File: src/rtl/mem_arbiter_pkg.sv
// mem_arbiter_pkg: shared types and constants for the cache-to-memory arbiter
package mem_arbiter_pkg;

    localparam int CACHE_LINE_BYTES = 16;

    typedef enum logic [1:0] {
        SIZE_BYTE,
        SIZE_HALF,
        SIZE_WORD,
        SIZE_LINE
    } access_size_t;

    typedef enum logic [2:0] {
        IDLE,
        ISSUE_IC,
        ISSUE_DC_RD,
        ISSUE_DC_WR,
        RESP
    } arb_state_t;

    typedef enum logic {
        SRC_IC,
        SRC_DC
    } arb_src_t;

endpackage

File: src/rtl/mem_arbiter_if.sv
// mem_arbiter_if: cache-side and memory-side signals of the arbiter, master = arbiter
interface mem_arbiter_if
    import mem_arbiter_pkg::*;
#(
    parameter int ADDR_WIDTH = 32,
    parameter int LINE_WIDTH = 128
);

    logic                  ic_rd_req_i;
    logic [ADDR_WIDTH-1:0] ic_addr_i;
    logic                  ic_data_valid_o;
    logic [LINE_WIDTH-1:0] ic_data_o;
    logic                  dc_rd_req_i;
    logic                  dc_wr_req_i;
    logic [ADDR_WIDTH-1:0] dc_addr_i;
    logic [LINE_WIDTH-1:0] dc_wr_data_i;
    access_size_t          dc_access_size_i;
    logic                  dc_data_valid_o;
    logic [LINE_WIDTH-1:0] dc_data_o;
    logic                  dc_wr_done_o;
    logic                  mem_rd_req_valid_o;
    logic                  mem_wr_req_valid_o;
    logic                  mem_req_is_instr_o;
    logic [ADDR_WIDTH-1:0] mem_req_address_o;
    logic [LINE_WIDTH-1:0] mem_wr_data_o;
    access_size_t          mem_req_access_size_o;
    logic                  mem_data_valid_i;
    logic                  mem_data_is_instr_i;
    logic [LINE_WIDTH-1:0] mem_data_i;
    logic                  mem_write_done_i;

    modport master (
        input  ic_rd_req_i, ic_addr_i, dc_rd_req_i, dc_wr_req_i, dc_addr_i, dc_wr_data_i,
               dc_access_size_i, mem_data_valid_i, mem_data_is_instr_i, mem_data_i,
               mem_write_done_i,
        output ic_data_valid_o, ic_data_o, dc_data_valid_o, dc_data_o, dc_wr_done_o,
               mem_rd_req_valid_o, mem_wr_req_valid_o, mem_req_is_instr_o,
               mem_req_address_o, mem_wr_data_o, mem_req_access_size_o
    );

    modport slave (
        output ic_rd_req_i, ic_addr_i, dc_rd_req_i, dc_wr_req_i, dc_addr_i, dc_wr_data_i,
               dc_access_size_i, mem_data_valid_i, mem_data_is_instr_i, mem_data_i,
               mem_write_done_i,
        input  ic_data_valid_o, ic_data_o, dc_data_valid_o, dc_data_o, dc_wr_done_o,
               mem_rd_req_valid_o, mem_wr_req_valid_o, mem_req_is_instr_o,
               mem_req_address_o, mem_wr_data_o, mem_req_access_size_o
    );

endinterface

File: src/rtl/mem_arbiter_rr_picker.sv
// mem_arb_rr_picker: combinational 2-way round-robin grant, the requester not granted last wins a tie
module mem_arb_rr_picker
    import mem_arbiter_pkg::*;
(
    input  logic     req_ic,
    input  logic     req_dc,
    input  arb_src_t last_grant,
    output logic     grant_valid,
    output arb_src_t grant_src
);

    // Tie goes to whoever did not win last time; otherwise the lone requester
    always_comb begin
        grant_valid = req_ic || req_dc;
        grant_src   = (req_ic && req_dc) ? ((last_grant == SRC_IC) ? SRC_DC : SRC_IC)
                                         : (req_dc ? SRC_DC : SRC_IC);
    end

endmodule

File: src/rtl/mem_arbiter.sv
// mem_arbiter: grants one icache/dcache line request at a time to main memory and routes the reply.
// Optional macro MEM_ARB_PERF_CNT_EN adds saturating grant and wait-cycle counters.
module mem_arbiter
    import mem_arbiter_pkg::*;
#(
    parameter int ADDR_WIDTH = 32,
    parameter int LINE_WIDTH = 128
) (
    input  logic          clk_i,
    input  logic          rst_i,
    mem_arbiter_if.master bus,
    output logic          busy_o
`ifdef MEM_ARB_PERF_CNT_EN
    ,
    output logic [31:0]   perf_ic_reqs_o,
    output logic [31:0]   perf_dc_reqs_o,
    output logic [31:0]   perf_wait_cycles_o
`endif
);

    arb_state_t            state, state_nx, issued;
    arb_src_t              last_grant, gnt_src;
    logic                  gnt_valid, grant, accept, issuing;
    logic [ADDR_WIDTH-1:0] addr_q;
    logic [LINE_WIDTH-1:0] wr_data_q, resp_q;
    access_size_t          size_q;

    mem_arb_rr_picker u_picker (
        .req_ic      (bus.ic_rd_req_i),
        .req_dc      (bus.dc_rd_req_i || bus.dc_wr_req_i),
        .last_grant  (last_grant),
        .grant_valid (gnt_valid),
        .grant_src   (gnt_src)
    );

    // Next state: grant in IDLE (write before fill inside dcache), wait for a correctly tagged reply
    always_comb begin
        state_nx = state;
        grant    = 1'b0;
        accept   = 1'b0;
        case (state)
            IDLE: begin
                grant = gnt_valid;
                if (gnt_valid)
                    state_nx = (gnt_src == SRC_IC) ? ISSUE_IC
                             : (bus.dc_wr_req_i ? ISSUE_DC_WR : ISSUE_DC_RD);
            end
            ISSUE_IC:    accept = bus.mem_data_valid_i && bus.mem_data_is_instr_i;
            ISSUE_DC_RD: accept = bus.mem_data_valid_i && !bus.mem_data_is_instr_i;
            ISSUE_DC_WR: accept = bus.mem_write_done_i;
            default:     state_nx = IDLE;
        endcase
        if (accept)
            state_nx = RESP;
    end

    // State register; async reset drops any outstanding transaction
    always_ff @(posedge clk_i or negedge rst_i) begin
        if (!rst_i)
            state <= IDLE;
        else
            state <= state_nx;
    end

    // Request fields are latched at grant so later input changes cannot disturb the memory port
    always_ff @(posedge clk_i or negedge rst_i) begin
        if (!rst_i) begin
            last_grant <= SRC_DC;
            issued     <= IDLE;
            addr_q     <= '0;
            wr_data_q  <= '0;
            size_q     <= SIZE_BYTE;
        end else if (grant) begin
            last_grant <= gnt_src;
            issued     <= state_nx;
            addr_q     <= (gnt_src == SRC_IC) ? bus.ic_addr_i : bus.dc_addr_i;
            wr_data_q  <= bus.dc_wr_data_i;
            size_q     <= (state_nx == ISSUE_DC_WR) ? bus.dc_access_size_i : SIZE_LINE;
        end
    end

    // Capture read data on the accepted reply; it is presented during RESP
    always_ff @(posedge clk_i or negedge rst_i) begin
        if (!rst_i)
            resp_q <= '0;
        else if (accept && state != ISSUE_DC_WR)
            resp_q <= bus.mem_data_i;
    end

    // Outputs decode from state so the memory request drops in RESP and on reset
    always_comb begin
        issuing                   = state inside {ISSUE_IC, ISSUE_DC_RD, ISSUE_DC_WR};
        bus.mem_rd_req_valid_o    = (state == ISSUE_IC) || (state == ISSUE_DC_RD);
        bus.mem_wr_req_valid_o    = state == ISSUE_DC_WR;
        bus.mem_req_is_instr_o    = state == ISSUE_IC;
        bus.mem_req_address_o     = issuing ? addr_q : '0;
        bus.mem_wr_data_o         = (state == ISSUE_DC_WR) ? wr_data_q : '0;
        bus.mem_req_access_size_o = issuing ? size_q : SIZE_BYTE;
        bus.ic_data_valid_o       = (state == RESP) && (issued == ISSUE_IC);
        bus.dc_data_valid_o       = (state == RESP) && (issued == ISSUE_DC_RD);
        bus.dc_wr_done_o          = (state == RESP) && (issued == ISSUE_DC_WR);
        bus.ic_data_o             = ((state == RESP) && (issued == ISSUE_IC)) ? resp_q : '0;
        bus.dc_data_o             = ((state == RESP) && (issued == ISSUE_DC_RD)) ? resp_q : '0;
        busy_o                    = state != IDLE;
    end

`ifdef MEM_ARB_PERF_CNT_EN
    logic ic_wait, dc_wait;

    // A requester is waiting when it asks but is neither granted now nor already being served
    always_comb begin
        ic_wait = bus.ic_rd_req_i && !(grant && gnt_src == SRC_IC) &&
                  !(state == ISSUE_IC || (state == RESP && issued == ISSUE_IC));
        dc_wait = (bus.dc_rd_req_i || bus.dc_wr_req_i) && !(grant && gnt_src == SRC_DC) &&
                  !(state inside {ISSUE_DC_RD, ISSUE_DC_WR} || (state == RESP && issued != ISSUE_IC));
    end

    // Saturating event counters
    always_ff @(posedge clk_i or negedge rst_i) begin
        if (!rst_i) begin
            perf_ic_reqs_o     <= '0;
            perf_dc_reqs_o     <= '0;
            perf_wait_cycles_o <= '0;
        end else begin
            if (grant && gnt_src == SRC_IC && !(&perf_ic_reqs_o))
                perf_ic_reqs_o <= perf_ic_reqs_o + 32'd1;
            if (grant && gnt_src == SRC_DC && !(&perf_dc_reqs_o))
                perf_dc_reqs_o <= perf_dc_reqs_o + 32'd1;
            if ((ic_wait || dc_wait) && !(&perf_wait_cycles_o))
                perf_wait_cycles_o <= perf_wait_cycles_o + 32'd1;
        end
    end
`endif

`ifndef SYNTHESIS
    a_ic_held: assert property (@(posedge clk_i) disable iff (!rst_i)
        (state == ISSUE_IC) |-> bus.ic_rd_req_i)
        else $error("icache request withdrawn after grant");
    a_dc_rd_held: assert property (@(posedge clk_i) disable iff (!rst_i)
        (state == ISSUE_DC_RD) |-> bus.dc_rd_req_i)
        else $error("dcache read withdrawn after grant");
    a_dc_wr_held: assert property (@(posedge clk_i) disable iff (!rst_i)
        (state == ISSUE_DC_WR) |-> bus.dc_wr_req_i)
        else $error("dcache write withdrawn after grant");
    a_rd_wr_excl: assert property (@(posedge clk_i) disable iff (!rst_i)
        !(bus.mem_rd_req_valid_o && bus.mem_wr_req_valid_o))
        else $error("memory read and write requested together");
`endif

endmodule
File: src/flat_wrapper.sv
// flat-port wrapper written by rule: the top's interface ports become plain ports
module mem_arbiter_flat import mem_arbiter_pkg::*;
#(
    parameter int ADDR_WIDTH = 32,
    parameter int LINE_WIDTH = 128
)
  (clk_i, rst_i, busy_o, bus_ic_rd_req_i, bus_ic_addr_i, bus_dc_rd_req_i, bus_dc_wr_req_i, bus_dc_addr_i, bus_dc_wr_data_i, bus_dc_access_size_i, bus_mem_data_valid_i, bus_mem_data_is_instr_i, bus_mem_data_i, bus_mem_write_done_i, bus_ic_data_valid_o, bus_ic_data_o, bus_dc_data_valid_o, bus_dc_data_o, bus_dc_wr_done_o, bus_mem_rd_req_valid_o, bus_mem_wr_req_valid_o, bus_mem_req_is_instr_o, bus_mem_req_address_o, bus_mem_wr_data_o, bus_mem_req_access_size_o);
  mem_arbiter_if #(.ADDR_WIDTH(ADDR_WIDTH), .LINE_WIDTH(LINE_WIDTH)) bus_i ();
  input  logic clk_i;
  input  logic rst_i;
  output logic busy_o;
  input wire logic [$bits(bus_i.ic_rd_req_i)-1:0] bus_ic_rd_req_i;
  input wire logic [$bits(bus_i.ic_addr_i)-1:0] bus_ic_addr_i;
  input wire logic [$bits(bus_i.dc_rd_req_i)-1:0] bus_dc_rd_req_i;
  input wire logic [$bits(bus_i.dc_wr_req_i)-1:0] bus_dc_wr_req_i;
  input wire logic [$bits(bus_i.dc_addr_i)-1:0] bus_dc_addr_i;
  input wire logic [$bits(bus_i.dc_wr_data_i)-1:0] bus_dc_wr_data_i;
  input wire logic [$bits(bus_i.dc_access_size_i)-1:0] bus_dc_access_size_i;
  input wire logic [$bits(bus_i.mem_data_valid_i)-1:0] bus_mem_data_valid_i;
  input wire logic [$bits(bus_i.mem_data_is_instr_i)-1:0] bus_mem_data_is_instr_i;
  input wire logic [$bits(bus_i.mem_data_i)-1:0] bus_mem_data_i;
  input wire logic [$bits(bus_i.mem_write_done_i)-1:0] bus_mem_write_done_i;
  output wire logic [$bits(bus_i.ic_data_valid_o)-1:0] bus_ic_data_valid_o;
  output wire logic [$bits(bus_i.ic_data_o)-1:0] bus_ic_data_o;
  output wire logic [$bits(bus_i.dc_data_valid_o)-1:0] bus_dc_data_valid_o;
  output wire logic [$bits(bus_i.dc_data_o)-1:0] bus_dc_data_o;
  output wire logic [$bits(bus_i.dc_wr_done_o)-1:0] bus_dc_wr_done_o;
  output wire logic [$bits(bus_i.mem_rd_req_valid_o)-1:0] bus_mem_rd_req_valid_o;
  output wire logic [$bits(bus_i.mem_wr_req_valid_o)-1:0] bus_mem_wr_req_valid_o;
  output wire logic [$bits(bus_i.mem_req_is_instr_o)-1:0] bus_mem_req_is_instr_o;
  output wire logic [$bits(bus_i.mem_req_address_o)-1:0] bus_mem_req_address_o;
  output wire logic [$bits(bus_i.mem_wr_data_o)-1:0] bus_mem_wr_data_o;
  output wire logic [$bits(bus_i.mem_req_access_size_o)-1:0] bus_mem_req_access_size_o;
  assign bus_i.ic_rd_req_i = bus_ic_rd_req_i;
  assign bus_i.ic_addr_i = bus_ic_addr_i;
  assign bus_i.dc_rd_req_i = bus_dc_rd_req_i;
  assign bus_i.dc_wr_req_i = bus_dc_wr_req_i;
  assign bus_i.dc_addr_i = bus_dc_addr_i;
  assign bus_i.dc_wr_data_i = bus_dc_wr_data_i;
  assign bus_i.dc_access_size_i = bus_dc_access_size_i;
  assign bus_i.mem_data_valid_i = bus_mem_data_valid_i;
  assign bus_i.mem_data_is_instr_i = bus_mem_data_is_instr_i;
  assign bus_i.mem_data_i = bus_mem_data_i;
  assign bus_i.mem_write_done_i = bus_mem_write_done_i;
  assign bus_ic_data_valid_o = bus_i.ic_data_valid_o;
  assign bus_ic_data_o = bus_i.ic_data_o;
  assign bus_dc_data_valid_o = bus_i.dc_data_valid_o;
  assign bus_dc_data_o = bus_i.dc_data_o;
  assign bus_dc_wr_done_o = bus_i.dc_wr_done_o;
  assign bus_mem_rd_req_valid_o = bus_i.mem_rd_req_valid_o;
  assign bus_mem_wr_req_valid_o = bus_i.mem_wr_req_valid_o;
  assign bus_mem_req_is_instr_o = bus_i.mem_req_is_instr_o;
  assign bus_mem_req_address_o = bus_i.mem_req_address_o;
  assign bus_mem_wr_data_o = bus_i.mem_wr_data_o;
  assign bus_mem_req_access_size_o = bus_i.mem_req_access_size_o;
  mem_arbiter #(.ADDR_WIDTH(ADDR_WIDTH), .LINE_WIDTH(LINE_WIDTH)) u_core (.clk_i(clk_i), .rst_i(rst_i), .bus(bus_i), .busy_o(busy_o));
endmodule
File: config.mk
export PLATFORM = asap7
export DESIGN_NAME = mem_arbiter_flat
export DESIGN_NICKNAME = d
export VERILOG_FILES = /design/src/rtl/mem_arbiter_pkg.sv /design/src/rtl/mem_arbiter_if.sv /design/src/rtl/mem_arbiter_rr_picker.sv /design/src/rtl/mem_arbiter.sv /design/src/flat_wrapper.sv
export SDC_FILE = /design/constraint.sdc
export NUM_CORES = 1
export LEC_CHECK = 0
export ABC_CLOCK_PERIOD_IN_PS = 735
export BUFFER_PORTS_ARGS = -buffer_cell BUFx2_ASAP7_75t_R
export CELL_PAD_IN_SITES_DETAIL_PLACEMENT = 2
export CELL_PAD_IN_SITES_GLOBAL_PLACEMENT = 2
export CORE_ASPECT_RATIO = 0.8
export CORE_UTILIZATION = 36
export CORNER = TC
export DETAILED_ROUTE_END_ITERATION = 8
export HOLD_SLACK_MARGIN = 10.0
export PLACE_DENSITY = 0.91
export SKIP_LAST_GASP = 1
export SLEW_MARGIN = 0
export SYNTH_ARGS = -nofsm -noshare
export SYNTH_HDL_FRONTEND = slang
export SYNTH_SLANG_ARGS = --single-unit
File: constraint.sdc
# times in ps, capacitances in fF
create_clock -name clk_i -period 735 [get_ports clk_i]
set_input_delay 147 -clock clk_i [delete_from_list [all_inputs] [get_ports clk_i]]
set_output_delay 147 -clock clk_i [all_outputs]
set_load 0.5 [all_outputs]
==> results of run 1 <==
==> sequential cells by signal, summed over array words and instances (netlist names) <==
name,cells
u_core.state,3
u_core.wr_data_q,128
u_core.addr_q,32
u_core.issued,3
u_core.last_grant,1
u_core.resp_q,128
u_core.size_q,2
==> cell usage after synthesis <==
library cell / instances
NOR2x1: 309
DFFASRHQNx1: 297
INVx1: 144
OA21x2: 132
AO211x2: 129
AO21x1: 128
NOR2x2: 109
AND3x2: 100
AOI21x1: 66
BUFx2: 48
BUFx3: 39
AND2x2: 35
BUFx6f: 34
OA211x2: 34
AND3x1: 33
BUFx12f: 24
BUFx4f: 24
NAND2x1: 5
OR3x1: 3
AO32x1: 2
AOI22x1: 2
INVx3: 2
OA31x2: 2
OAI21x1: 2
OR2x2: 2
AND2x4: 1
AND4x1: 1
AND4x2: 1
AO22x1: 1
INVx2: 1
NAND2x2: 1
OR3x2: 1
OR5x1: 1
TIEHIx1: 1
XOR2x2: 1
==> layer usage <==
metal	GRT usage, %	part of all wire (%)
M5	5.31	8.0
M4	6.84	13
M2	24.7	34
M6	0	0.011
M3	22.9	45
M7	0	0
==> cells by family after synthesis <==
kind of cell    after synthesis
compound gates              498
xor+xnor                      1
buf+inv                     316
flops                       297
other cells                   1
simple gates                602
==> worst register-to-register path: cells and delay by family, from the launching register on <==
kind            cells  stage delay, ps
simple gates        1              40
flops               1             103
buf+inv             3             156
compound gates      2             115
==> worst paths after layout <==
check / endpoint / cells past startpoint / start / slack, ps
max reg2reg: u_core.resp_q[105] / 6 / u_core.state[0] / 296
min: u_core.size_q[1] / 1 / u_core.size_q[1] / 59
max: bus_ic_data_o[88] / 5 / u_core.state[1] / 72
min reg2reg: u_core.size_q[1] / 1 / u_core.size_q[1] / 59
min in group asynchronous: u_core.resp_q[106] / 1 / rst_i / 61
max in group asynchronous: u_core.last_grant / 2 / rst_i / 487
==> power by group through the flow <==
stage | Clock [uW] | Combinational [uW] | Sequential [uW]
final | 382 | 1250 | 1090
after CTS | 385 | 1240 | 1090
after global routing | 399 | 1310 | 1110
after detailed placement | 0 | 1230 | 1100
after global placement | 0 | 1200 | 1090
after floorplan | 0 | 1060 | 1060
==> through the flow <==
step	utilization, %	hold slack (ps)
3_3_place_gp	44.1	58.8
3_5_place_dp	44.1	59.8
5_1_grt	45.2	56.3
2_1_floorplan	-	57.3
4_1_cts	45.1	59.4
6_report	45.2	59.3
==> area by class of cell <==
class                   count  area (sq um)  area share [%]
clock buffers              28          7.12            2.12
clock inverters             4         0.539           0.161
inverters                 147          6.50            1.94
multi-input cells        1101           129            38.4
flip-flops and latches    297           113            33.6
well taps                 226          6.59            1.97
tie cells                 297          13.0            3.88
repair buffers            790          59.9            17.9
==> cells in the final DEF (no fill, tap or decap), types with 8 or more instances in the layout <==
cell,n
BUFx3,17
NOR2x1,309
OA21x2,132
AND3x1,33
OA211x2,34
NOR2x2,109
AO211x2,129
AO21x1,128
BUFx16f,16
BUFx10,8
AOI21x1,66
AND3x2,100
BUFx8,8
INVx1,144
BUFx2,755
AND2x2,35
DFFASRHQNx1,297
BUFx6f,13
TIEHIx1,297
==> key figures, run 1 <==
Synth
  • Simple-Gate Fraction of Synth Area: between 20% and 30%
  • Post-synthesis adder-cell area fraction: 0%
  • Register area share after synthesis: a little over two fifths
  • Area leader, netlist: DFFASRHQNx1
  • Distinct cells, synth: 35
  • Compound-Gate Fraction of Synth Area: ~25%
  • Synthesized area per cell: ~0.16 sq um
  • Top cells by area, synth: DFFASRHQNx1 42%, AO211x2 11%, NOR2x1 10%
  • Xor-xnor portion of the synthesized cell area: 0.0597%
  • Synth Register Bits: 297
  • Main combinational cell family by area after synthesis: compound AO/OA/AOI/OAI gates
  • Mapped cell area: between 200 and 300 sq um
  • Top-area cell type share of the netlist area: about two fifths
  • Syn Inst Count: 1,715
  • Synth warn: 1

Layout
  • Final Instance Area: roughly 330 sq um
  • Share of cells above drive strength 1: 51.5%
  • Fill cell count: approximately 4,600
  • Area grow syn2layout: 24.6%
  • Nets: about 3,000
  • Post-Layout Cell Count: between 2,000 and 3,000
  • # diodes: 0

STA
  • Fmax: between 1500 and 2000 MHz
  • Sum Neg Setup Slack: 0 ps
  • Final Max Tran Viols: 0
  • Final setup fails: 0
  • Max-slew headroom: between 10% and 20%
  • Final min period: 663 ps
  • Final Cycle Share: about nine tenths
  • Skew final: 9.84 ps
  • Measured slew at the worst slew-check pin: roughly 280 ps
  • Final WS setup: just over 70 ps
  • RSZ-0062 raised after global routing: false
  • Final Hold Viols: 0

Clocking
  • Clock sink total: between 200 and 300
  • Worst skew pair latency: 90 ps
  • Post-CTS Resized: 0
  • CTS tree: built
  • Setup Buffers After CTS: 0
  • H-tree levels: 1
  • Num CTS Buffers: 19
  • Hold buffers post-CTS: 0
  • Clock Path Buffers: 3
  • Clk slew on worst S/H paths: ~17 ps
  • CTS Root Cell: BUFx8

Critical path
  • Crit Path Class: flop to output pin
  • Crit-path max cell delay: between 100 and 150 ps
  • Critical path's slowest cell: DFFASRHQNx1
  • CP Capture Type: output pin
  • Critical path buffers and inverters: 2
  • CP delay by family, top: simple AND/OR/NAND/NOR gates
  • Worst EP required: just under 600 ps
  • CP startpoint kind: flop
  • Cell Chain, Critical Path: AND2x4, AND4x2, BUFx6f, AND3x2, BUFx2
  • Worst Path Arrival: slightly above 500 ps
  • Worst-path maximum fanout: 45

Global routing
  • Remaining Overflow, GRT: 0
  • Pin count of the biggest net entering global routing: between 100 and 150
  • First-pass GRT wire length: 13.0 mm
  • Number of global-route vias before repair: ~20,000
  • Tot GR Track Use: 12.1%

Min path
  • Worst hold path class: flop to flop

Power
  • Logic gate share of total power: a little under half
  • Leakage power: 0.259 uW
  • Switching part of the total: between 40% and 50%
  • Clock power frac: between 10 and 15%
  • Final Power: roughly 2700 uW
  • Reg power frac: between 40% and 50%
  • Internal power: between 1500 and 2000 uW
  • Pwr Density: about 8100 nW/um^2
  • Sw power: roughly 1100 uW
  • Max VDD drop: around 3.5 mV

Placement
  • Pre-CTS setup slack: between 150 and 200 ps
  • Placed cells: around 2,900
  • Post-place instance area: around 330 sq um
  • Final GP Congestion: about 0.61
  • # port buffers: 754
  • Detailed-placement wirelength estimate: between 6 and 7 mm

Route
  • Post-route ant nets: 0
  • M3 wire len: roughly 4 mm
  • WL per Instance: about 3.1 um
  • Drt pass-1 iters: 4
  • Vias per cell: around 7.1
  • Starting DRT DRC Count: roughly 380
  • Routed wire length: between 9 and 10 mm
  • M2 WL: 3.05 mm
  • Routed wl M4: ~1.2 mm
  • DR vias: between 20,000 and 25,000
  • Residual DRC: 0

Floorplan
  • Die area: around 860 sq um
  • Die height: between 20 and 30 um
  • I/O Pins: between 700 and 800
  • DIE WIDTH: around 33 um
  • Core area: 741 sq um
  • Initial Util: 36.2%
  • Number of placement rows: 90

Run status
  • Status: finished, final reports clean

Flow run
  • Max-cap violations: 0
(Power assumes the default switching activity.)
==> run 2: changes to the inputs <==
--- a/config.mk
+++ b/config.mk
@@ -5,16 +5,17 @@
 export SDC_FILE = /design/constraint.sdc
 export NUM_CORES = 1
 export LEC_CHECK = 0
+export ABC_AREA = 1
 export ABC_CLOCK_PERIOD_IN_PS = 735
 export BUFFER_PORTS_ARGS = -buffer_cell BUFx2_ASAP7_75t_R
 export CELL_PAD_IN_SITES_DETAIL_PLACEMENT = 2
 export CELL_PAD_IN_SITES_GLOBAL_PLACEMENT = 2
 export CORE_ASPECT_RATIO = 0.8
-export CORE_UTILIZATION = 36
+export CORE_UTILIZATION = 33
 export CORNER = TC
 export DETAILED_ROUTE_END_ITERATION = 8
 export HOLD_SLACK_MARGIN = 10.0
-export PLACE_DENSITY = 0.91
+export PLACE_DENSITY = 0.9
 export SKIP_LAST_GASP = 1
 export SLEW_MARGIN = 0
 export SYNTH_ARGS = -nofsm -noshare
==> run 2 against run 1 <==
Net effect: count of clock-buffer cells in the layout grew 1; largest power group unchanged; utilization down 0.86 points; cell count is 2.4% lower; the run now ends with slew limit unresolved; synthesized area decreased by 15%; final area shrank 9.6%; worst hold slack lost 7.4 ps; critical path type unchanged; die area down 6.5%; critical endpoint is now bus_dc_data_o[124]; sequential cell count unchanged; total power shrank 2.4%.
==> key figures, run 2 <==
Synth
  • Register area share after synthesis: approximately half
  • Syn Inst Count: 1,621
  • Area leader, netlist: DFFASRHQNx1
  • Main flop type after synthesis: DFFASRHQNx1
  • Mapped cell area: 229 sq um
  • Top cells by area, synth: DFFASRHQNx1 49%, NOR2x1 18%, AND2x2 9.9%
  • Top-count cell post-synth: NOR2x1
  • Post-synth top cells: 460 x NOR2x1, 297 x DFFASRHQNx1, 260 x AND2x2, 141 x AO21x1, 138 x INVx1
  • Async SR Flop Fraction: 100%
  • Synth warn: 1
  • Synth Register Bits: roughly 300
  • Synthesized area per cell: roughly 0.14 sq um
  • Distinct cells, synth: 27
  • Top-area cell type share of the netlist area: between 40% and 50%

Power
  • Internal power: between 1500 and 2000 uW
  • Logic gate share of total power: between 40% and 50%
  • Leakage power: approximately 0.24 uW
  • Reg power frac: 39.5%
  • Max VDD drop: between 4 and 5 mV
  • Pwr Density: between 8000 and 9000 nW/um^2
  • Clock power frac: 14.3%
  • Final Power: 2660 uW
  • Switching part of the total: about two fifths
  • Sw power: approximately 1000 uW

STA
  • Skew final: roughly 7.8 ps
  • RSZ-0062 raised after global routing: false
  • Sum Neg Setup Slack: 0 ps
  • Max-slew headroom: -11.8%
  • Final setup fails: 0
  • Final Cycle Share: 87.7%
  • Final WS setup: 90.5 ps
  • Fmax: between 1500 and 2000 MHz
  • Final Max Tran Viols: 58
  • Final min period: between 600 and 700 ps
  • Final Hold Viols: 0
  • Measured slew at the worst slew-check pin: roughly 360 ps

Route
  • WL per Instance: 2.80 um
  • Post-route ant nets: 0
  • DR vias: ~18,000
  • Routed wire length: just under 8 mm
  • Vias per cell: 6.45
  • Residual DRC: 0
  • Starting DRT DRC Count: 363
  • Drt pass-1 iters: 4

Global routing
  • First-pass GRT wire length: about 11 mm
  • Pin count of the biggest net entering global routing: between 150 and 200
  • Remaining Overflow, GRT: 0
  • Tot GR Track Use: 11.4%
  • Number of global-route vias before repair: roughly 18,000

Flow run
  • Max-cap violations: 0

Floorplan
  • Die height: 25.6 um
  • I/O Pins: around 760
  • Initial Util: 33.5%
  • Die area: approximately 800 sq um
  • Number of placement rows: 86
  • Core area: approximately 700 sq um
  • DIE WIDTH: around 31 um

Run status
  • Failing checks: slew limit
  • Status: finished, violations left

Layout
  • Multi-input logic area: 98.8 sq um
  • Fill cell count: approximately 4,500
  • Area grow syn2layout: 32.2%
  • Post-Layout Cell Count: 2,821
  • Sequential cell area: between 100 and 150 sq um
  • Most common cell after layout, fill and taps aside: BUFx2
  • Nets: about 2,900
  • Final Instance Area: roughly 300 sq um
  • Leading cell types in the layout, fill and taps excluded: 756 x BUFx2, 460 x NOR2x1, 297 x DFFASRHQNx1, 297 x TIEHIx1, 260 x AND2x2
  • # diodes: 0
  • Share of cells above drive strength 1: between 40 and 50%
  • Largest regs: u_core.resp_q x128, u_core.wr_data_q x128, u_core.addr_q x32

Critical path
  • Crit Path Class: flop to output pin
  • Worst EP required: about 590 ps
  • Worst Path Arrival: around 500 ps
  • CP Capture Type: output pin
  • Worst-path maximum fanout: 86
  • CP startpoint kind: flop

Placement
  • Final GP Congestion: 0.589
  • Placed cells: 2,788
  • # port buffers: about 750
  • Pre-CTS setup slack: between 200 and 250 ps
  • Post-place instance area: 295 sq um
  • Detailed-placement wirelength estimate: approximately 6.3 mm

Clocking
  • Setup Buffers After CTS: 0
  • Clock Path Buffers: 3
  • CTS Root Cell: BUFx8
  • CTS tree: built
  • Hold buffers post-CTS: 0
  • H-tree levels: 1
  • Clock sink total: between 200 and 300
  • Num CTS Buffers: 18
  • Worst skew pair latency: ~88 ps
  • Clk slew on worst S/H paths: about 18 ps
  • Post-CTS Resized: 0

Min path
  • Worst hold path class: primary input to async pin
==> run 2: cell count changes after synthesis, sizes merged, moves of 32 or more <==
cell | previous run | this run
OA21 | 132 | 0
AND3 | 133 | 3
OAI22 | 0 | 32
AO211 | 129 | 0
AO21 | 128 | 261
NOR2 | 418 | 461
AND2 | 36 | 260
OAI21 | 2 | 34
BUF | 169 | 117
OA211 | 34 | 0
AOI21 | 66 | 6
==> run 2: cell families after synthesis <==
logic type | after synthesis | synth area share (%)
AND/OR/NAND/NOR | 732 | 28.3
AO/OA/AOI/OAI | 333 | 14.8
flip-flops | 297 | 49.1
buffers and inverters | 257 | 7.71
XOR/XNOR | 1 | 0.0700
other | 1 | 0.0191
==> run 2: cell type report <==
cell class / count / area share, %
clock inverters: 3 / 0.101
inverters: 140 / 2.06
flip-flops and latches: 297 / 37.2
tie cells: 297 / 4.29
clock buffers: 29 / 2.39
well taps: 216 / 2.08
multi-input cells: 1066 / 32.6
repair buffers: 773 / 19.3
==> run 2: power by group through the flow <==
stage                     logic, uW  registers, uW  clock network [uW]
final                          1230           1050                 380
after global placement         1180           1050                   0
after detailed placement       1220           1060                   0
after global routing           1290           1060                 399
after CTS                      1220           1050                 385
after floorplan                 995           1020                   0
==> run 2: path summary, 6_finish.rpt <==
kind | depth (start not counted) | to | slack (ps) | start
worst max-delay path | 7 | bus_dc_data_o[124] | 91 | u_core.state[2]
worst min-delay path | 1 | u_core.wr_data_q[87] | 52 | rst_i
worst max register to register | 6 | u_core.wr_data_q[16] | 267 | u_core.state[0]
worst min register to register | 1 | u_core.addr_q[26] | 60 | u_core.addr_q[26]
max in group asynchronous | 2 | u_core.resp_q[102] | 456 | rst_i
min in group clk_i | 1 | u_core.addr_q[26] | 60 | u_core.addr_q[26]
==> run 2: metrics by stage <==
| stage | hold WS, ps | utilization [%] |
|---|---|---|
| detailed placement | 59.7 | 43.1 |
| floorplan | 57.9 | - |
| global route | 54.2 | 44.3 |
| CTS | 59.9 | 44.2 |
| global placement | 59.7 | 43.1 |
| finish | 51.9 | 44.3 |
==> run 2: layer usage <==
layer | global-route usage [%] | wire length, um | up-vias
M7 | 0 | 0 | -
M6 | 0 | 0 | 0
M5 | 4.72 | 639 | 2
M4 | 7.25 | 1120 | 425
M3 | 22.1 | 3510 | 1309
M2 | 22.4 | 2630 | 9826
M1 | - | - | 6634
==> run 2: worst max-delay path: stages (launching register included) <==
cell         delay [ps]
DFFASRHQNx1          92
INVx3                29
AND3x1               37
AND3x1               31
BUFx6f               25
BUFx24               49
AND2x2               43
BUFx2                19
